This design was run with modified .lib files in place of the original ASAP7 PDK's. Gate delays, capacitances and power were changed (see the excerpt below), so these are not the results of the original ASAP7. The PDK's .lef, .gds and wire RC files are unchanged.

--- config.mk ---
export PLATFORM = asap7
export DESIGN_NAME = emmc_cmd_ctrl
export DESIGN_NICKNAME = d
export VERILOG_FILES = /design/src/rtl/emmc_cmd_ctrl.sv
export SDC_FILE = /design/constraint.sdc
export NUM_CORES = 1
export LEC_CHECK = 0
export BUFFER_PORTS_ARGS = -buffer_cell BUFx2_ASAP7_75t_R
export CORE_ASPECT_RATIO = 1.1
export CORE_UTILIZATION = 61
export CORNER = WC
export DETAILED_ROUTE_END_ITERATION = 8
export PLACE_DENSITY_LB_ADDON = 0.15
export SLEW_MARGIN = 40
export SYNTH_ARGS = -nofsm -noshare
export SYNTH_HDL_FRONTEND = slang
export SYNTH_SLANG_ARGS = --single-unit
export WC_NLDM_LIB_FILES = /design/modified/asap7sc7p5t_AO_RVT_SS_nldm_211120.lib /design/modified/asap7sc7p5t_INVBUF_RVT_SS_nldm_220122.lib /design/modified/asap7sc7p5t_OA_RVT_SS_nldm_211120.lib /design/modified/asap7sc7p5t_SIMPLE_RVT_SS_nldm_211120.lib /design/modified/asap7sc7p5t_SEQ_RVT_SS_nldm_220123.lib
--- constraint.sdc ---
# times in ps, capacitances in fF
create_clock -name mclk -period 1352 [get_ports mclk]
set_clock_uncertainty 5 [all_clocks]
set_input_delay 135.2 -clock mclk [delete_from_list [all_inputs] [get_ports mclk]]
set_output_delay 135.2 -clock mclk [all_outputs]
set_load 0.5 [all_outputs]
--- src/rtl/emmc_cmd_ctrl.sv ---
// eMMC CMD-line controller: sends a 48-bit command frame with CRC7, then receives and checks the card response under NCR/NCC timing.
// Optional build macro EMMC_CMD_R2_EN enables 136-bit R2 receive; without it resp_type 3 is handled as R1.
module emmc_cmd_ctrl #(
  parameter int NCR_MAX = 64,
  parameter int NCC_MIN = 8
) (
  input  logic         mclk,
  input  logic         rst,
  input  logic         cmd_valid,
  output logic         cmd_ready,
  input  logic [5:0]   cmd_index,
  input  logic [31:0]  cmd_argument,
  input  logic [1:0]   resp_type,
  input  logic         cmd_i,
  output logic         cmd_o,
  output logic         cmd_oe,
  output logic         resp_valid,
  output logic [5:0]   resp_index,
  output logic [127:0] resp_data,
  output logic [2:0]   status,
  output logic         busy
);

`ifdef EMMC_CMD_R2_EN
  localparam int RX_W = 136;
  localparam int RD_W = 128;
`else
  localparam int RX_W = 48;
  localparam int RD_W = 32;
`endif
  localparam int CNT_A = (NCR_MAX > RX_W) ? NCR_MAX : RX_W;
  localparam int CNT_MAX = (NCC_MIN > CNT_A) ? NCC_MIN : CNT_A;
  localparam int CNT_W = $clog2(CNT_MAX + 1);

  localparam logic [2:0] IDLE_GUARD = 3'd0;
  localparam logic [2:0] IDLE       = 3'd1;
  localparam logic [2:0] SEND       = 3'd2;
  localparam logic [2:0] NCR_WAIT   = 3'd3;
  localparam logic [2:0] RECV       = 3'd4;
  localparam logic [2:0] DONE       = 3'd5;
  localparam logic [2:0] NCC        = 3'd6;

  // CRC7, generator x^7 + x^3 + 1, MSB-first, seed 0.
  function automatic logic [6:0] crc7_step(input logic [6:0] crc, input logic b);
    logic fb;
    fb = crc[6] ^ b;
    return {crc[5:0], 1'b0} ^ (fb ? 7'h09 : 7'h00);
  endfunction

  function automatic logic [6:0] crc7_40(input logic [39:0] bits);
    logic [6:0] crc;
    crc = '0;
    for (int i = 39; i >= 0; i--) crc = crc7_step(crc, bits[i]);
    return crc;
  endfunction

  logic [2:0]        state;
  logic [CNT_W-1:0]  cnt;
  logic [1:0]        rtype;
  logic [46:0]       tx_sr;
  logic [RX_W-2:0]   rx_sr;
  logic [RX_W-1:0]   rx_next;
  logic [39:0]       tx_head;
  logic [47:0]       tx_frame;
  logic [RD_W-1:0]   resp_data_q;
  logic [CNT_W-1:0]  rx_last;
  logic              chk_end_err;
  logic              chk_crc_err;
  logic [5:0]        chk_index;
  logic [RD_W-1:0]   chk_data;

  assign tx_head  = {2'b01, cmd_index, cmd_argument};
  assign tx_frame = {tx_head, crc7_40(tx_head), 1'b1};
  assign rx_next  = {rx_sr, cmd_i};

  assign cmd_ready  = (state == IDLE);
  assign busy       = ~cmd_ready;
  assign resp_valid = (state == DONE);

`ifdef EMMC_CMD_R2_EN
  function automatic logic [6:0] crc7_120(input logic [119:0] bits);
    logic [6:0] crc;
    crc = '0;
    for (int i = 119; i >= 0; i--) crc = crc7_step(crc, bits[i]);
    return crc;
  endfunction

  logic long_rsp;
  logic unused_hdr;
  assign long_rsp  = (rtype == 2'd3);
  assign rx_last   = long_rsp ? CNT_W'(135) : CNT_W'(47);
  // The R2 start bit and reserved index field carry no information.
  assign unused_hdr = ^{rx_next[135], rx_next[133:128]};
  assign resp_data = resp_data_q;
`else
  assign rx_last   = CNT_W'(47);
  assign resp_data = {96'b0, resp_data_q};
`endif

  always_comb begin
    // NOTE: every signal driven here gets its default first, so no latch can be inferred.
    chk_end_err = ~rx_next[0] | rx_next[46];
    chk_crc_err = (rtype != 2'd2) && (crc7_40(rx_next[47:8]) != rx_next[7:1]);
    chk_index   = rx_next[45:40];
    chk_data    = RD_W'(rx_next[39:8]);
`ifdef EMMC_CMD_R2_EN
    if (long_rsp) begin
      chk_end_err = ~rx_next[0] | rx_next[134];
      chk_crc_err = (crc7_120(rx_next[127:8]) != rx_next[7:1]);
      chk_index   = '0;
      chk_data    = {rx_next[127:1], 1'b0};
    end
`endif
  end

  // NOTE: the shift registers are pure datapath, always loaded before being read, so they carry no reset.
  always_ff @(posedge mclk) begin
    if (state == IDLE && cmd_valid) tx_sr <= tx_frame[46:0];
    else if (state == SEND)         tx_sr <= {tx_sr[45:0], 1'b0};
    if (state == RECV || (state == NCR_WAIT && !cmd_i)) rx_sr <= rx_next[RX_W-2:0];
  end

  // NOTE: registers here use non-blocking assignments only, so every branch sees pre-edge values.
  always_ff @(posedge mclk or posedge rst) begin
    if (rst) begin
      state       <= IDLE_GUARD;
      cnt         <= '0;
      rtype       <= 2'd0;
      cmd_o       <= 1'b1;
      cmd_oe      <= 1'b0;
      resp_index  <= '0;
      resp_data_q <= '0;
      status      <= '0;
    end else begin
      unique case (state)
        IDLE_GUARD: state <= IDLE;
        IDLE: begin
          if (cmd_valid) begin
            rtype  <= resp_type;
            cmd_o  <= tx_frame[47];
            cmd_oe <= 1'b1;
            cnt    <= '0;
            state  <= SEND;
          end
        end
        SEND: begin
          if (cnt == CNT_W'(47)) begin
            cmd_oe <= 1'b0;
            cmd_o  <= 1'b1;
            cnt    <= '0;
            if (rtype == 2'd0) begin
              resp_index  <= '0;
              resp_data_q <= '0;
              status      <= 3'b000;
              state       <= DONE;
            end else begin
              state <= NCR_WAIT;
            end
          end else begin
            cmd_o <= tx_sr[46];
            cnt   <= cnt + 1'b1;
          end
        end
        NCR_WAIT: begin
          // The start bit is the first bit of the response; it counts as received.
          if (!cmd_i) begin
            cnt   <= CNT_W'(1);
            state <= RECV;
          end else if (cnt == CNT_W'(NCR_MAX - 1)) begin
            resp_index  <= '0;
            resp_data_q <= '0;
            status      <= 3'b001;
            state       <= DONE;
          end else begin
            cnt <= cnt + 1'b1;
          end
        end
        RECV: begin
          if (cnt == rx_last) begin
            resp_index  <= chk_index;
            resp_data_q <= chk_data;
            status      <= {chk_end_err, chk_crc_err, 1'b0};
            state       <= DONE;
          end else begin
            cnt <= cnt + 1'b1;
          end
        end
        DONE: begin
          cnt   <= '0;
          state <= NCC;
        end
        NCC: begin
          if (cnt == CNT_W'(NCC_MIN - 1)) state <= IDLE;
          else                            cnt   <= cnt + 1'b1;
        end
        default: state <= IDLE_GUARD;
      endcase
    end
  end

endmodule

--- asap7_excerpts/config.mk ---
# Excerpt of asap7/config.mk
# A value set with ?= is a default, which the design's own settings replace.
export DONT_USE_CELLS          = *x1p*_ASAP7* *xp*_ASAP7*
export DONT_USE_CELLS          += SDF* ICG*
export PLACE_DENSITY ?= 0.60
export MIN_ROUTING_LAYER       ?= M2
export MIN_CLK_ROUTING_LAYER   ?= M4
export MAX_ROUTING_LAYER       ?= M7
--- asap7_excerpts/tech.lef ---
# Excerpt of asap7/lef/asap7_tech_1x_201209.lef
LAYER M2
  TYPE ROUTING ;
  DIRECTION HORIZONTAL ;
  WIDTH 0.018 ;
  PITCH 0.045 0.036 ;
END M2
LAYER M3
  TYPE ROUTING ;
  DIRECTION VERTICAL ;
  PITCH 0.036 ;
  WIDTH 0.018 ;
END M3
LAYER M4
  TYPE ROUTING ;
  DIRECTION HORIZONTAL ;
  PITCH 0.048 ;
  WIDTH 0.024 ;
END M4
LAYER M5
  TYPE ROUTING ;
  DIRECTION VERTICAL ;
  PITCH 0.048 ;
  WIDTH 0.024 ;
END M5
LAYER M6
  TYPE ROUTING ;
  DIRECTION HORIZONTAL ;
  PITCH 0.064 ;
  WIDTH 0.032 ;
END M6
LAYER M7
  TYPE ROUTING ;
  DIRECTION VERTICAL ;
  PITCH 0.064 ;
  WIDTH 0.032 ;
  TYPE ROUTING ;
  DIRECTION VERTICAL ;
END M7
# Excerpt of asap7/lef/asap7sc7p5t_28_R_1x_220121a.lef
SITE asap7sc7p5t
  CLASS CORE ;
  SIZE 0.054 BY 0.270 ;
END asap7sc7p5t
--- asap7_excerpts/setRC.tcl ---
# Excerpt of asap7/setRC.tcl
# Resistance in kohm and capacitance in fF, per um of wire. Final timing uses extracted values instead.
set_layer_rc -layer M2 -resistance 4.62311E-02 -capacitance 1.84542E-01
set_layer_rc -layer M3 -resistance 3.63251E-02 -capacitance 1.53955E-01
set_layer_rc -layer M4 -resistance 2.03083E-02 -capacitance 1.89434E-01
set_layer_rc -layer M5 -resistance 1.93005E-02 -capacitance 1.71593E-01
set_layer_rc -layer M6 -resistance 1.18619E-02 -capacitance 1.76146E-01
set_layer_rc -layer M7 -resistance 1.25311E-02 -capacitance 1.47030E-01
set_wire_rc -signal -resistance 3.23151E-02 -capacitance 1.73323E-01
set_wire_rc -clock -resistance 5.13971E-02 -capacitance 1.44549E-01
--- asap7_excerpts/modified/cells.lib ---
/* Modified .lib (not the original ASAP7 values) */
/* An excerpt, not the whole library; the values are the modified ones that the flow read. Cells:
   for some kinds of gate, the type with the most total area after synthesis (run 1). Some cells of
   the worst setup path after synthesis (run 1) are included. Some of that path's arcs have their
   delay table, with only the index points near the path's slews and loads. Of an arc's conditions,
   only those that set its delay on the path are kept. Further tables are examples, with their first
   few index points only. Units and nominal conditions, the same in each file, are given once. Other
   cells, attributes and tables are omitted. */
/* /design/modified/asap7sc7p5t_AO_RVT_SS_nldm_211120.lib (modified) */
library (asap7sc7p5t_AO_RVT_SS_nldm_211120) {
  delay_model : table_lookup;
  capacitive_load_unit (1,ff);
  leakage_power_unit : "1pW";
  time_unit : "1ps";
  voltage_unit : "1V";
  nom_voltage : 0.63;
  lu_table_template (delay_template_7x7_x1) {
    variable_1 : input_net_transition;
    variable_2 : total_output_net_capacitance;
  }
  cell (AO21x1_ASAP7_75t_R) {
    area : 0.08748;
    pin (Y) {
      direction : output;
      function : "(A1 * A2) + (B)";
      timing () {
        related_pin : "A2";
        timing_sense : positive_unate;
        timing_type : combinational;
        cell_rise (delay_template_7x7_x1) {
          index_1 ("10, 20");
          index_2 ("0.72, 1.44");
          values ( \
            "19.7209, 23.6871", \
            "22.2106, 26.1685" \
          );
        }
      }
    }
    pin (A1) {
      direction : input;
      capacitance : 0.679148;
    }
    pin (A2) {
      direction : input;
      capacitance : 0.697293;
    }
    pin (B) {
      direction : input;
      capacitance : 0.698466;
    }
  }
  cell (AO221x1_ASAP7_75t_R) {
    area : 0.1458;
    leakage_power () {
      value : 2189.24;
    }
    pin (Y) {
      direction : output;
      function : "(A1 * A2) + (B1 * B2) + (C)";
    }
    pin (A1) {
      direction : input;
      capacitance : 0.577045;
    }
    pin (A2) {
      direction : input;
      capacitance : 0.534162;
    }
    pin (B1) {
      direction : input;
      capacitance : 0.638426;
    }
    pin (B2) {
      direction : input;
      capacitance : 0.595401;
    }
    pin (C) {
      direction : input;
      capacitance : 0.591221;
    }
  }
}
/* /design/modified/asap7sc7p5t_INVBUF_RVT_SS_nldm_220122.lib (modified) */
library (asap7sc7p5t_INVBUF_RVT_SS_nldm_211120) {
  lu_table_template (delay_template_7x7_x1) {
    variable_1 : input_net_transition;
    variable_2 : total_output_net_capacitance;
  }
  power_lut_template (power_template_7x7_x1) {
    variable_1 : input_transition_time;
    variable_2 : total_output_net_capacitance;
  }
  cell (BUFx2_ASAP7_75t_R) {
    area : 0.0729;
    leakage_power () {
      value : 2621.4;
    }
    pin (Y) {
      direction : output;
      function : "A";
      timing () {
        related_pin : "A";
        timing_sense : positive_unate;
        timing_type : combinational;
        cell_rise (delay_template_7x7_x1) {
          index_1 ("5, 10, 20");
          index_2 ("1.44, 2.88");
          values ( \
            "24.6512, 30.0018", \
            "26.5672, 31.9419", \
            "30.196, 35.5221" \
          );
        }
      }
      internal_power () {
        related_pin : "A";
        rise_power (power_template_7x7_x1) {
          index_1 ("5, 10");
          index_2 ("1.44, 2.88, 5.76");
          values ( \
            "0.195816, 0.204735, 0.211714", \
            "0.193109, 0.201729, 0.208783" \
          );
        }
      }
    }
    pin (A) {
      direction : input;
      capacitance : 0.612865;
    }
  }
  cell (INVx1_ASAP7_75t_R) {
    area : 0.04374;
    leakage_power () {
      value : 876.876;
    }
    pin (Y) {
      direction : output;
      function : "!A";
      timing () {
        related_pin : "A";
        timing_sense : negative_unate;
        timing_type : combinational;
        cell_rise (delay_template_7x7_x1) {
          index_1 ("5, 10, 20");
          index_2 ("0.72, 1.44");
          values ( \
            "6.45842, 9.50515", \
            "7.60858, 10.6763", \
            "9.8865, 13.0187" \
          );
        }
      }
    }
    pin (A) {
      direction : input;
      capacitance : 0.572978;
    }
  }
}
/* /design/modified/asap7sc7p5t_OA_RVT_SS_nldm_211120.lib (modified) */
library (asap7sc7p5t_OA_RVT_SS_nldm_211120) {
  lu_table_template (delay_template_7x7_x1) {
    variable_1 : input_net_transition;
    variable_2 : total_output_net_capacitance;
  }
  cell (OAI22x1_ASAP7_75t_R) {
    area : 0.1458;
    leakage_power () {
      value : 4986.9;
    }
    pin (Y) {
      direction : output;
      function : "(!A1 * !A2) + (!B1 * !B2)";
      timing () {
        related_pin : "A1";
        timing_sense : negative_unate;
        timing_type : combinational;
        cell_rise (delay_template_7x7_x1) {
          index_1 ("5, 10, 20");
          index_2 ("0.72, 1.44, 2.88");
          values ( \
            "9.18288, 12.0246, 17.5904", \
            "9.89442, 12.7671, 18.3743", \
            "11.2979, 14.1565, 19.8212" \
          );
        }
      }
    }
    pin (A1) {
      direction : input;
      capacitance : 1.27242;
    }
    pin (A2) {
      direction : input;
      capacitance : 1.45098;
    }
    pin (B1) {
      direction : input;
      capacitance : 1.16122;
    }
    pin (B2) {
      direction : input;
      capacitance : 1.33963;
    }
  }
}
/* /design/modified/asap7sc7p5t_SIMPLE_RVT_SS_nldm_211120.lib (modified) */
library (asap7sc7p5t_SIMPLE_RVT_SS_nldm_211120) {
  lu_table_template (delay_template_7x7_x1) {
    variable_1 : input_net_transition;
    variable_2 : total_output_net_capacitance;
  }
  power_lut_template (power_template_7x7_x1) {
    variable_1 : input_transition_time;
    variable_2 : total_output_net_capacitance;
  }
  cell (AND2x2_ASAP7_75t_R) {
    area : 0.08748;
    leakage_power () {
      value : 5126.7;
    }
    pin (Y) {
      direction : output;
      function : "(A * B)";
      timing () {
        related_pin : "A";
        timing_sense : positive_unate;
        timing_type : combinational;
        cell_rise (delay_template_7x7_x1) {
          index_1 ("5, 10, 20");
          index_2 ("1.44, 2.88, 5.76");
          values ( \
            "21.2487, 25.5093, 33.0135", \
            "22.3195, 26.578, 34.0874", \
            "24.2866, 28.5318, 36.0389" \
          );
        }
      }
    }
    pin (A) {
      direction : input;
      capacitance : 0.451971;
    }
    pin (B) {
      direction : input;
      capacitance : 0.495292;
    }
  }
  cell (NAND2x1_ASAP7_75t_R) {
    area : 0.08748;
    leakage_power () {
      value : 1682.83;
    }
    pin (Y) {
      direction : output;
      function : "(!A) + (!B)";
      timing () {
        related_pin : "A";
        timing_sense : negative_unate;
        timing_type : combinational;
        cell_rise (delay_template_7x7_x1) {
          index_1 ("5, 10, 20");
          index_2 ("0.72, 1.44, 2.88");
          values ( \
            "10.8693, 14.3158, 21.0635", \
            "12.0632, 15.5393, 22.315", \
            "14.632, 18.087, 24.863" \
          );
        }
      }
    }
    pin (A) {
      direction : input;
      capacitance : 1.19312;
    }
    pin (B) {
      direction : input;
      capacitance : 1.19253;
    }
  }
  cell (NOR2x1_ASAP7_75t_R) {
    area : 0.08748;
    leakage_power () {
      value : 1907.07;
    }
    pin (Y) {
      direction : output;
      function : "(!A * !B)";
      timing () {
        related_pin : "A";
        timing_sense : negative_unate;
        timing_type : combinational;
        cell_rise (delay_template_7x7_x1) {
          index_1 ("5, 10, 20");
          index_2 ("0.72, 1.44");
          values ( \
            "8.50627, 11.3428", \
            "9.50185, 12.3595", \
            "11.2253, 14.1043" \
          );
        }
      }
    }
    pin (A) {
      direction : input;
      capacitance : 1.04363;
    }
    pin (B) {
      direction : input;
      capacitance : 1.06078;
    }
  }
  cell (OR3x1_ASAP7_75t_R) {
    area : 0.08748;
    leakage_power () {
      value : 1622.35;
    }
    pin (Y) {
      direction : output;
      function : "(A) + (B) + (C)";
      timing () {
        related_pin : "A";
        timing_sense : positive_unate;
        timing_type : combinational;
        cell_rise (delay_template_7x7_x1) {
          index_1 ("5, 10");
          index_2 ("0.72, 1.44, 2.88");
          values ( \
            "17.1332, 21.4737, 29.7909", \
            "18.6864, 23.0482, 31.4046" \
          );
        }
      }
    }
    pin (A) {
      direction : input;
      capacitance : 0.774342;
    }
    pin (B) {
      direction : input;
      capacitance : 0.720373;
    }
    pin (C) {
      direction : input;
      capacitance : 0.721108;
    }
  }
  cell (TIEHIx1_ASAP7_75t_R) {
    area : 0.04374;
    leakage_power () {
      value : 1.2978;
    }
    pin (H) {
      direction : output;
      function : "1";
    }
  }
  cell (XNOR2x1_ASAP7_75t_R) {
    area : 0.17496;
    pin (Y) {
      direction : output;
      function : "(A * B) + (!A * !B)";
      timing () {
        related_pin : "B";
        timing_sense : positive_unate;
        timing_type : combinational;
        when : "A";
        cell_rise (delay_template_7x7_x1) {
          index_1 ("5, 10, 20, 40");
          index_2 ("0.72, 1.44, 2.88");
          values ( \
            "21.4371, 23.9336, 28.2257", \
            "22.4644, 24.9638, 29.2685", \
            "24.4101, 26.9081, 31.2109", \
            "28.1174, 30.5883, 34.9131" \
          );
        }
      }
    }
    pin (A) {
      direction : input;
      capacitance : 1.46276;
    }
    pin (B) {
      direction : input;
      capacitance : 1.47202;
    }
  }
  cell (XNOR2x2_ASAP7_75t_R) {
    area : 0.16038;
    leakage_power () {
      value : 7511.11;
    }
    pin (Y) {
      direction : output;
      function : "(A * B) + (!A * !B)";
      timing () {
        related_pin : "A";
        timing_sense : negative_unate;
        timing_type : combinational;
        when : "!B";
        cell_rise (delay_template_7x7_x1) {
          index_1 ("5, 10, 20");
          index_2 ("1.44, 2.88");
          values ( \
            "33.5093, 37.5437", \
            "34.544, 38.5785", \
            "36.47, 40.5116" \
          );
        }
        cell_fall (delay_template_7x7_x1) {
          index_1 ("5, 10, 20, 40");
          index_2 ("1.44, 2.88");
          values ( \
            "39.0908, 43.3802", \
            "40.4417, 44.7385", \
            "43.0902, 47.3796", \
            "47.8354, 52.1144" \
          );
        }
      }
      internal_power () {
        related_pin : "B";
        when : "!A";
        rise_power (power_template_7x7_x1) {
          index_1 ("5, 10, 20");
          index_2 ("1.44, 2.88");
          values ( \
            "0.466837, 0.473497", \
            "0.462565, 0.469085", \
            "0.458351, 0.464909" \
          );
        }
      }
    }
    pin (A) {
      direction : input;
      capacitance : 0.947301;
    }
    pin (B) {
      direction : input;
      capacitance : 0.901731;
    }
  }
}
/* /design/modified/asap7sc7p5t_SEQ_RVT_SS_nldm_220123.lib (modified) */
library (asap7sc7p5t_SEQ_RVT_SS_nldm_220123) {
  lu_table_template (delay_template_7x7) {
    variable_1 : input_net_transition;
    variable_2 : total_output_net_capacitance;
  }
  power_lut_template (passive_power_template_7x1) {
    variable_1 : input_transition_time;
  }
  cell (DFFHQNx1_ASAP7_75t_R) {
    area : 0.2916;
    leakage_power () {
      value : 4596.43;
    }
    pin (QN) {
      direction : output;
      function : "IQN";
      timing () {
        related_pin : "CLK";
        timing_sense : non_unate;
        timing_type : rising_edge;
        cell_rise (delay_template_7x7) {
          index_1 ("5, 10, 20");
          index_2 ("0.72, 1.44");
          values ( \
            "55.8037, 61.9931", \
            "57.2674, 63.4526", \
            "60.2484, 66.4296" \
          );
        }
      }
    }
    pin (CLK) {
      direction : input;
      capacitance : 0.433239;
      internal_power () {
        when : "(!D * !QN)";
        fall_power (passive_power_template_7x1) {
          index_1 ("5, 10, 20");
          values ( \
            "0.379094, 0.377327, 0.373886" \
          );
        }
      }
    }
    pin (D) {
      direction : input;
      capacitance : 0.508984;
    }
    ff (IQN,IQNN) {
      clocked_on : "CLK";
      next_state : "!D";
    }
  }
}
Results with the modified .lib:
### Use of the excerpt's cells after synthesis (run 1)

Cells by type:

| cell | number | area (um^2) |
|---|---|---|
| DFFHQNx1 | 94 | 27.410 |
| XNOR2x2 | 85 | 13.632 |
| BUFx2 | 134 | 9.769 |
| XNOR2x1 | 39 | 6.823 |
| OAI22x1 | 45 | 6.561 |
| AO221x1 | 39 | 5.686 |
| AND2x2 | 52 | 4.549 |
| INVx1 | 97 | 4.243 |
| AO21x1 | 28 | 2.449 |
| NAND2x1 | 10 | 0.875 |
| OR3x1 | 9 | 0.787 |
| NOR2x1 | 6 | 0.525 |
| TIEHIx1 | 1 | 0.044 |
| other types (20) | 223 | 40.387 |
| all cells | 862 | 123.740 |

### Slew, load and delay along the worst setup path after synthesis (run 1)

No wires, ideal clock.

| start of the path | value |
|---|---|
| kind | input to register |
| input arrival | 135.2 ps |

Arcs:

| cell | pins | edge in and out | slew at the input (ps) | load (fF) | arc delay (ps) | output arrival (ps) |
|---|---|---|---|---|---|---|
| XNOR2x2 | A->Y | fall->rise | 0.0 | 0.90 | 31.0 | 166.2 |
| XNOR2x2 | B->Y | rise->fall | 12.4 | 1.89 | 42.7 | 208.8 |
| XNOR2x2 | A->Y | fall->rise | 16.4 | 1.89 | 37.0 | 245.9 |
| XNOR2x2 | A->Y | rise->fall | 17.5 | 1.89 | 43.8 | 289.7 |
| XNOR2x2 | A->Y | fall->rise | 16.3 | 1.85 | 36.9 | 326.6 |
| XNOR2x2 | A->Y | rise->fall | 17.3 | 1.75 | 43.3 | 369.9 |
| XOR2x2 | B->Y | fall->rise | 15.8 | 1.47 | 40.0 | 409.8 |
| XNOR2x1 | B->Y | rise->rise | 15.6 | 0.70 | 23.5 | 433.3 |
| AO21x1 | A2->Y | rise->rise | 18.4 | 0.51 | 20.7 | 454.0 |

| end of the path | value |
|---|---|
| arrival | 454.0 ps |
| required time | 1,324.4 ps |
| setup slack | 870.5 ps |

Results with the modified .lib:
==> results of run 1 <==
[logic make-up (layout without fill, tap and decap cells)]
| kind of cell | Yosys count | in the layout | share of synthesized area |
|---|---|---|---|
| other cells | 2 | 151 | 0.000707 |
| xor+xnor | 153 | 153 | 0.203 |
| simple gates | 129 | 129 | 0.0933 |
| flops | 149 | 149 | 0.390 |
| compound gates | 193 | 193 | 0.195 |
| buf+inv | 236 | 234 | 0.118 |
[area by class of cell]
class / count / area share
tap: 110 / 0.0233
clock inverter: 13 / 0.0152
timing repair buffer: 105 / 0.0619
multi-input combinational: 475 / 0.442
tie: 151 / 0.0480
inverter: 97 / 0.0310
clock buffer: 19 / 0.0283
sequential: 149 / 0.350
[Yosys cell counts, types with 2 or more instances]
cell type | n | area share
XNOR2x2 | 85 | 0.11
AO221x1 | 39 | 0.046
DFFHQNx1 | 94 | 0.22
AO32x1 | 3 | 0.0028
OA211x2 | 4 | 0.0038
BUFx2 | 134 | 0.079
XOR2x1 | 2 | 0.0028
AND2x2 | 52 | 0.037
OAI21x1 | 11 | 0.010
AOI21x1 | 47 | 0.044
DFFASRHQNx1 | 55 | 0.17
INVx1 | 97 | 0.034
BUFx6f | 2 | 0.0024
XOR2x2 | 27 | 0.035
OR4x1 | 2 | 0.0016
OR3x1 | 9 | 0.0064
NOR2x1 | 6 | 0.0042
OA22x2 | 3 | 0.0035
OR2x2 | 2 | 0.0014
XNOR2x1 | 39 | 0.055
OAI22x1 | 45 | 0.053
NAND2x1 | 10 | 0.0071
OA21x2 | 11 | 0.0091
AO21x1 | 28 | 0.020
AND3x1 | 44 | 0.031
NOR3x1 | 2 | 0.0026
BUFx3 | 3 | 0.0021
[power breakdown]
part / switching, W / internal (W)
Combinational: 0.000119 / 0.000157
Sequential: 0.0000262 / 0.000124
Clock: 0.0000452 / 0.0000719
Total: 0.000190 / 0.000353
[metal layers]
layer  global-route usage  up-vias  part of all wire
M7                      0        -                 0
M6                      0        0                 0
M5                 0.0319        0             0.045
M4                 0.0397      108              0.10
M3                  0.186      455              0.48
M2                  0.211     4064              0.38
M1                      -     2808                 -
[through the flow]
| step | instances | hold WS [ps] | area, um^2 |
|---|---|---|---|
| 4_1_cts | 1117 | 14.6 | 137 |
| 2_1_floorplan | 1011 | 53.3 | 130 |
| 3_3_place_gp | 1077 | 54.9 | 130 |
| 5_1_grt | 1119 | 10.0 | 138 |
| 3_5_place_dp | 1085 | 55.8 | 131 |
| 6_report | 1119 | 18.3 | 138 |
[sequential cells by signal (all words and copies together) (netlist names)]
signal       cells
rx_sr           47
status           3
cmd_o            1
state            3
resp_data_q     32
resp_index       6
tx_sr           47
cmd_oe           1
cnt              7
rtype            2
[cell usage in the layout, fill, tap and decap left out, types with 2 or more instances in the layout]
cell type | Yosys | layout
TIELOx1 | 1 | 96
AND3x1 | 44 | 44
NOR2x1 | 6 | 6
BUFx12f | 0 | 2
AOI21x1 | 47 | 47
INVx6 | 0 | 2
AO221x1 | 39 | 39
AO32x1 | 3 | 3
OAI21x1 | 11 | 11
OA22x2 | 3 | 3
CKINVDCx6p67 | 0 | 2
DFFHQNx1 | 94 | 94
OAI22x1 | 45 | 45
XOR2x1 | 2 | 2
XNOR2x2 | 85 | 85
BUFx3 | 3 | 5
XOR2x2 | 27 | 27
BUFx2 | 134 | 89
INVx1 | 97 | 97
OA21x2 | 11 | 11
NOR3x1 | 2 | 2
NAND2x1 | 10 | 10
XNOR2x1 | 39 | 39
AO21x1 | 28 | 28
AND2x2 | 52 | 52
BUFx6f | 2 | 8
TIEHIx1 | 1 | 55
OR2x2 | 2 | 2
BUFx10 | 0 | 17
OA211x2 | 4 | 4
OR4x1 | 2 | 2
INVx4 | 0 | 3
OR3x1 | 9 | 9
INVx3 | 0 | 4
DFFASRHQNx1 | 55 | 55
[worst paths after layout]
path,from,to,slack (ps)
setup / recovery,state[0],cnt[2],728
hold / removal,resp_type[1],rtype[1],18
setup reg to reg,state[0],cnt[2],728
hold reg to reg,rx_sr[4],rx_sr[5],57
max in group asynchronous,rst,cmd_o,1216
min in group asynchronous,rst,resp_data_q[28],40
[critical path, cell delays in order (launching register included)]
cell         delay (ps)
DFFASRHQNx1         129
INVx1                56
OR3x1                49
BUFx3                32
BUFx10               42
AO21x1               42
OAI21x1              18
NOR2x2               61
AO21x1               58
OR4x1                63
OAI21x1               9
AO22x1               25
==> reports/results.tsv, run 1 <==
metric	value	unit
Pwr per Cell Area	3960	nW/um^2
setup violators final	0	
Die Ht	16.9	um
Synth Instances	862	
Reg area	48.3	um^2
Slew Viols, Final	0	
status	finished clean	
setup TNS	0	ps
die area	264	um^2
CTS tree	done	
Vias/cell	6.64	
first-pass GRT wire length	3320	um
mapped cell area	124	um^2
grt ovf	0	
fin worst setup slack	728	ps
Final #Nets	1040	
Filler Cell Count	1054	
Main synth FF type	DFFHQNx1	
hold depth	2	
worst-margin pin slew	207	ps
Design Power	0.000546	W
post-CTS resize count	0	
Setup Buffers After CTS	0	
post-route ant nets	0	
chip width	15.6	um
1st-pass router iterations	4	
Syn Area/Cell	0.144	um^2
Seq/Total Area, Yosys	0.390	
IO buf count	89	
P&R area growth vs syn	11.3	%
overall via count from detail_route	7435	
Hold Crit Class	input port to flip-flop	
routability congestion estimate	0.533	
routed wl M4	203	um
final hold viol count	0	
vias in the first global route	7112	
Crit Path Class	flip-flop to flip-flop	
M2 Routed Length	769	um
min Tclk post-route	624	ps
initial drt markers	163	
I/O pin count	186	
DRC	0	
post-synthesis cell type count	33	
FFs w/ async S/R, synth	0.369	
Tcrit/Tclk final	0.461	
gr usage total	0.0953	
DR WL/cell	1.82	um
worst skew pair latency	137	ps
utilization after layout	0.687	
core area	200	um^2
pin count of the biggest net entering global routing	56	
CTS HTree Levels	4	
crit end category	flip-flop	
site row count	55	
relative slew slack	0.352	
Antenna Diode Count	0	
multi-input logic area	60.8	um^2
Pleak	2790	nW
layout cell share with drive strength beyond 1	0.320	
yosys warns	1	
drt total wl	2040	um
Max-Cap Viols	0	
M3 wire length	975	um
Starting Density	0.617	
CTS Buffer Depth	2	
hold buffer count at cts	0	
Critical Path Start Type	flip-flop	
Num CTS Buffers	17	
required time of the critical path	1454	ps
Root Driver	BUFx4	
Clock Sinks	149	
highest clock rate	1.60	GHz
RSZ-0062 raised after global routing	no	
Post-DP HPWL	1530	um
VDD IR max	0.00162	V
clock-pin slew on the worst setup and hold paths	25	ps
pre-CTS WS	738	ps
Worst Path Max Fanout	25	
Reg2Reg Depth	11	
arrival time at the worst endpoint	726	ps
number of synthesized register bits	149	
Note: power is estimated with default switching activity, not from simulation.
==> inputs of run 2 (changes only) <==
- CORE_UTILIZATION: 61 -> 51
- clock period: 1352 -> 540 ps (I/O delays scaled with it)
Results with the modified .lib:
==> run 2 against run 1 <==
Net effect:
- wire length rose by 9.0%
- via count rose by 3.9%
- highest routed layer unchanged
- critical endpoint is now status[1]
- die area rose by 17%
- maximum frequency rose by 25%
- critical path type unchanged
- sequential cell count did not move
- worst setup slack got worse by 690 ps
- critical path depth did not move
==> reports/results.tsv, run 2 (synthesized netlist as in run 1, its figures left out) <==
metric	value	unit	change
status	finished clean		
final hold viol count	0		unchanged
IO buf count	89		unchanged
setup violators final	0		unchanged
largest registers	rx_sr: 47 flops, tx_sr: 47 flops, resp_data_q: 32 flops		
most common cell after layout, fill and taps aside	BUFx2		
Worst Path Max Fanout	5		-80%
required time of the critical path	641	ps	-813 ps
post-CTS resize count	0		unchanged
Final #Nets	1144		+10%
relative slew slack	0.436		+0.0835
overall via count from detail_route	7727		+3.9%
layout cell share with drive strength beyond 1	0.385		+0.0644
P&R area growth vs syn	17.8	%	
chip width	16.9	um	+8.2%
post-route ant nets	0		unchanged
site row count	60		+9.1%
core area	240	um^2	+20%
CTS tree	done		
worst skew pair latency	135	ps	-2 ps
setup TNS	0	ps	unchanged
1st-pass router iterations	3		-1
Starting Density	0.516		-0.101
DRC	0		unchanged
CTS HTree Levels	4		unchanged
pin count of the biggest net entering global routing	48		-14%
Tcrit/Tclk final	0.922		+0.460
most frequent cells in the layout	195 x BUFx2, 96 x INVx1, 96 x TIELOx1		
hold buffer count at cts	92		+92
Die Ht	18.3	um	+8.3%
crit end category	flip-flop		
grt ovf	0		unchanged
Crit Path Class	flip-flop to flip-flop		
Filler Cell Count	1242		+18%
Antenna Diode Count	0		unchanged
arrival time at the worst endpoint	599	ps	-127 ps
Clock Sinks	149		unchanged
Critical Path Start Type	flip-flop		
RR Endpoint	status[1]		
routed wl M4	199	um	-2.0%
fin area	146	um^2	+5.8%
Min Hold Slack	6.33	ps	-12.0 ps
Pwr per Cell Area	9630	nW/um^2	+140%
die area	309	um^2	+17%
r2r setup slk	42	ps	-686 ps
Post-DP Area	132	um^2	+0.60%
gr usage total	0.0892		-0.00606
Hold Crit Class	input port to flip-flop		
Setup Buffers After CTS	0		unchanged
Pleak	2930	nW	+5.2%
drt total wl	2220	um	+9.0%
first-pass GRT wire length	3630	um	+9.1%
Worst Setup SP	rx_sr[41]		
CTS Buffer Depth	2		unchanged
RSZ-0062 raised after global routing	no		
routability congestion estimate	0.528		-1.1%
min Tclk post-route	498	ps	-126 ps
Post-DP HPWL	1620	um	+6.2%
initial drt markers	199		+22%
VDD IR max	0.00366	V	+130%
Critical Path Sink	status[1]		
Max-Cap Viols	0		unchanged
Root Driver	BUFx4		
Vias/cell	6.27		-5.7%
clock-pin slew on the worst setup and hold paths	26	ps	about the same
Slew Viols, Final	0		unchanged
DR WL/cell	1.80	um	-1.1%
Reg2Reg Depth	11		unchanged
M2 Routed Length	808	um	+5.1%
M3 wire length	1120	um	+15%
vias in the first global route	7515		+5.7%
I/O pin count	186		unchanged
highest clock rate	2.01	GHz	+25%
FF-to-FF Start	rx_sr[41]		
worst-margin pin slew	181	ps	-26.7 ps
Num CTS Buffers	17		unchanged
-- run 2: cell type report --
class	count	area (um^2)	share of cell area
Timing Repair Buffer	209	16.0	0.110
Clock buffer	24	4.74	0.0325
Inverter	97	4.26	0.0292
Multi-Input combinational cell	475	60.8	0.417
Tie cell	151	6.60	0.0453
Sequential cell	149	48.3	0.331
Clock inverter	8	1.56	0.0107
Tap cell	120	3.50	0.0240
-- run 2: critical path, cell delays in order, from the launching register on --
cell	delay, ps
DFFHQNx1	99
XNOR2x1	41
XNOR2x1	38
XNOR2x1	42
XNOR2x1	37
XNOR2x2	51
XNOR2x1	23
XNOR2x2	47
XNOR2x1	23
AND3x1	18
OA211x2	33
OAI22x1	11
-- run 2: layer usage --
layer,up-vias,global-route usage,part of all wire
M1,3013,-,-
M2,4175,0.196,0.36
M3,419,0.182,0.51
M4,120,0.0334,0.090
M5,0,0.0263,0.040
M6,0,0,0
M7,-,0,0
-- run 2: through the flow --
step           worst slack [ps]  instances  utilization  power [W]
2_1_floorplan              61.9       1011            -   0.000996
3_5_place_dp               45.5       1102        0.552    0.00107
4_1_cts                    42.5       1226        0.606    0.00141
3_3_place_gp               50.7       1096        0.548    0.00106
6_report                   42.2       1233        0.608    0.00140
5_1_grt                    27.3       1233        0.608    0.00145
-- run 2: where the power goes --
part,switching (W),internal [W]
logic,0.000310,0.000402
registers,0.0000546,0.000310
clock network,0.000114,0.000209
total,0.000478,0.000921
-- run 2: worst min path at each step --
stage,startpoint,cells past startpoint,slack (ps),to
CTS,cmd_argument[5],4,0.5,tx_sr[13]
global route,cmd_argument[1],4,0.08,tx_sr[9]
finish,cmd_argument[24],4,6,tx_sr[32]
detailed placement,tx_sr[0],1,56,tx_sr[0]
floorplan,tx_sr[0],1,53,tx_sr[0]
global placement,tx_sr[0],1,55,tx_sr[0]
==> inputs of run 3 (changes only) <==
- ABC_CLOCK_PERIOD_IN_PS: not set -> 540
- PLACE_DENSITY: not set -> 0.78
- PLACE_DENSITY_LB_ADDON: 0.15 -> not set
Results with the modified .lib:
==> run 3 against run 2 <==
Net effect:
- utilization rose by 0.32 points
- register-to-register slack got worse by 3 ps
- first-iteration DRC count increased by 39%
- clock-buffer cell count fell by 7
- via count grew 2.1%
- combinational power is 2% higher
- cell area up 0.52%
- power fell by 1.9%
- wire length increased by 0.59%
- die area unchanged
- critical path depth unchanged
- clock power is 12% lower
- critical endpoint unchanged
- highest routed layer unchanged
==> reports/results.tsv, run 3 (synthesized netlist as in run 1, its figures left out) <==
metric	value	unit	change
slowest stage cell, crit path	DFFHQNx1		
Filler Cell Count	1098		-12%
IO buf count	89		unchanged
Die Ht	18.3	um	unchanged
setup violators final	0		unchanged
status	finished clean		
grt ovf	0		unchanged
clock-pin slew on the worst setup and hold paths	27	ps	about the same
worst-margin pin slew	174	ps	-6.31 ps
Antenna Diode Count	0		unchanged
post-route ant nets	0		unchanged
M2 Routed Length	785	um	-2.8%
required time of the critical path	641	ps	about the same
cell mode on critical path	XNOR2x1		
gr usage total	0.0882		-0.00102
most common cell after layout, fill and taps aside	BUFx2		
Max-Cap Viols	0		unchanged
chip width	16.9	um	unchanged
VDD IR max	0.00379	V	+3.4%
post-CTS resize count	0		unchanged
r2r setup slk	39	ps	-3 ps
hold depth	4		unchanged
Clock Sinks	149		unchanged
CTS Buffer Depth	2		unchanged
first-pass GRT wire length	3610	um	-0.55%
site row count	60		unchanged
hold buffer count at cts	89		-3.3%
arrival time at the worst endpoint	602	ps	+3 ps
1st-pass router iterations	4		+1
Final #Nets	1142		-0.17%
Pleak	2940	nW	+0.32%
Setup Buffers After CTS	0		unchanged
P&R area growth vs syn	18.4	%	
worst skew pair latency	138	ps	+3 ps
DRC	0		unchanged
CP max stage delay	99	ps	about the same
core area	240	um^2	unchanged
Vias/cell	6.41		+2.3%
Crit Path Class	flip-flop to flip-flop		
M3 wire length	1160	um	+3.6%
Critical Path Start Type	flip-flop		
drt total wl	2240	um	+0.59%
largest registers	rx_sr: 47 flops, tx_sr: 47 flops, resp_data_q: 32 flops		
M2 Use GR	0.184		-0.0112
most frequent cells in the layout	193 x BUFx2, 96 x INVx1, 96 x TIELOx1		
vias in the first global route	7727		+2.8%
pin count of the biggest net entering global routing	56		+17%
Hold Crit Class	input port to flip-flop		
Worst Path Max Fanout	5		unchanged
CTS tree	done		
die area	309	um^2	unchanged
setup TNS	0	ps	unchanged
min Tclk post-route	501	ps	+3.21 ps
routed wl M4	199	um	unchanged
crit path cell chain	XNOR2x1, XNOR2x1, XNOR2x1, XNOR2x1, XNOR2x2, XNOR2x1, XNOR2x2, XNOR2x1, AND3x1, OA211x2, OAI22x1		
routability congestion estimate	0.545		+3.4%
Most Used Layer, Global Route	M3		
Post-DP HPWL	1570	um	-3.3%
Slew Viols, Final	0		unchanged
DR WL/cell	1.82	um	+0.75%
I/O pin count	186		unchanged
RSZ-0062 raised after global routing	no		
Pwr per Cell Area	9390	nW/um^2	-2.4%
initial drt markers	276		+39%
Root Driver	BUFx4		
Tcrit/Tclk final	0.928		+0.00595
CTS HTree Levels	4		unchanged
Num CTS Buffers	17		unchanged
M3 GRT Util	0.187		+0.00460
highest clock rate	2.00	GHz	-0.64%
Starting Density	0.516		unchanged
Min Hold Slack	2.86	ps	-3.47 ps
M4 Use GR	0.0318		-0.00153
Reg2Reg Depth	11		unchanged
crit end category	flip-flop		
overall via count from detail_route	7889		+2.1%
final hold viol count	0		unchanged
relative slew slack	0.456		+0.0197
layout cell share with drive strength beyond 1	0.383		-0.00111
[run 3: changes by cell type in the layout (fill, tap and decap cells not counted), moves of 2 or more]
cell	before	now
INVx4	2	5
BUFx2	195	193
CKINVDCx5p33	1	5
BUFx3	7	1
[run 3: through the flow]
step	power [W]	util	instances	setup slack, ps	area [um^2]
3_5_place_dp	0.00108	0.552	1099	46.0	132
5_1_grt	0.00142	0.611	1231	26.9	146
6_report	0.00138	0.611	1231	39.0	146
3_3_place_gp	0.00105	0.547	1093	49.0	131
4_1_cts	0.00137	0.606	1220	38.5	145
2_1_floorplan	0.000996	-	1011	61.9	130
[run 3: per-layer routing]
layer | up-vias | share of wire
M1 | 3005 | -
M2 | 4296 | 0.35
M3 | 468 | 0.52
M4 | 120 | 0.089
M5 | 0 | 0.038
M6 | 0 | 0
M7 | - | 0
[run 3: final cells by class]
cell class	count	area, um^2	area share
sequential	149	48.3	0.329
multi-input combinational	475	60.8	0.415
tap	120	3.50	0.0239
tie	151	6.60	0.0451
inverter	97	4.27	0.0292
clock inverter	15	3.12	0.0213
timing repair buffer	207	16.5	0.113
clock buffer	17	3.37	0.0230
[run 3: power by group]
part           total, W  switching (W)  internal, W  leakage [nW]
logic          0.000727       0.000315     0.000410          2220
registers      0.000366      0.0000555     0.000310           595
clock network  0.000283       0.000120     0.000163           132
total           0.00138       0.000490     0.000883          2940
[run 3: critical path: cells and delay by family, from the launching register on]
kind | cells | cell delay (ps)
simple gates | 1 | 18
compound gates | 2 | 44
xor+xnor | 8 | 302
flops | 1 | 99
[run 3: final timing paths]
check                                        to              from
min in group asynchronous                cnt[3]               rst
max in group asynchronous       resp_data_q[18]               rst
worst min register to register         tx_sr[0]          tx_sr[0]
worst min-delay path                  tx_sr[38]  cmd_argument[30]
worst max register to register        status[1]         rx_sr[41]
worst max-delay path                  status[1]         rx_sr[41]
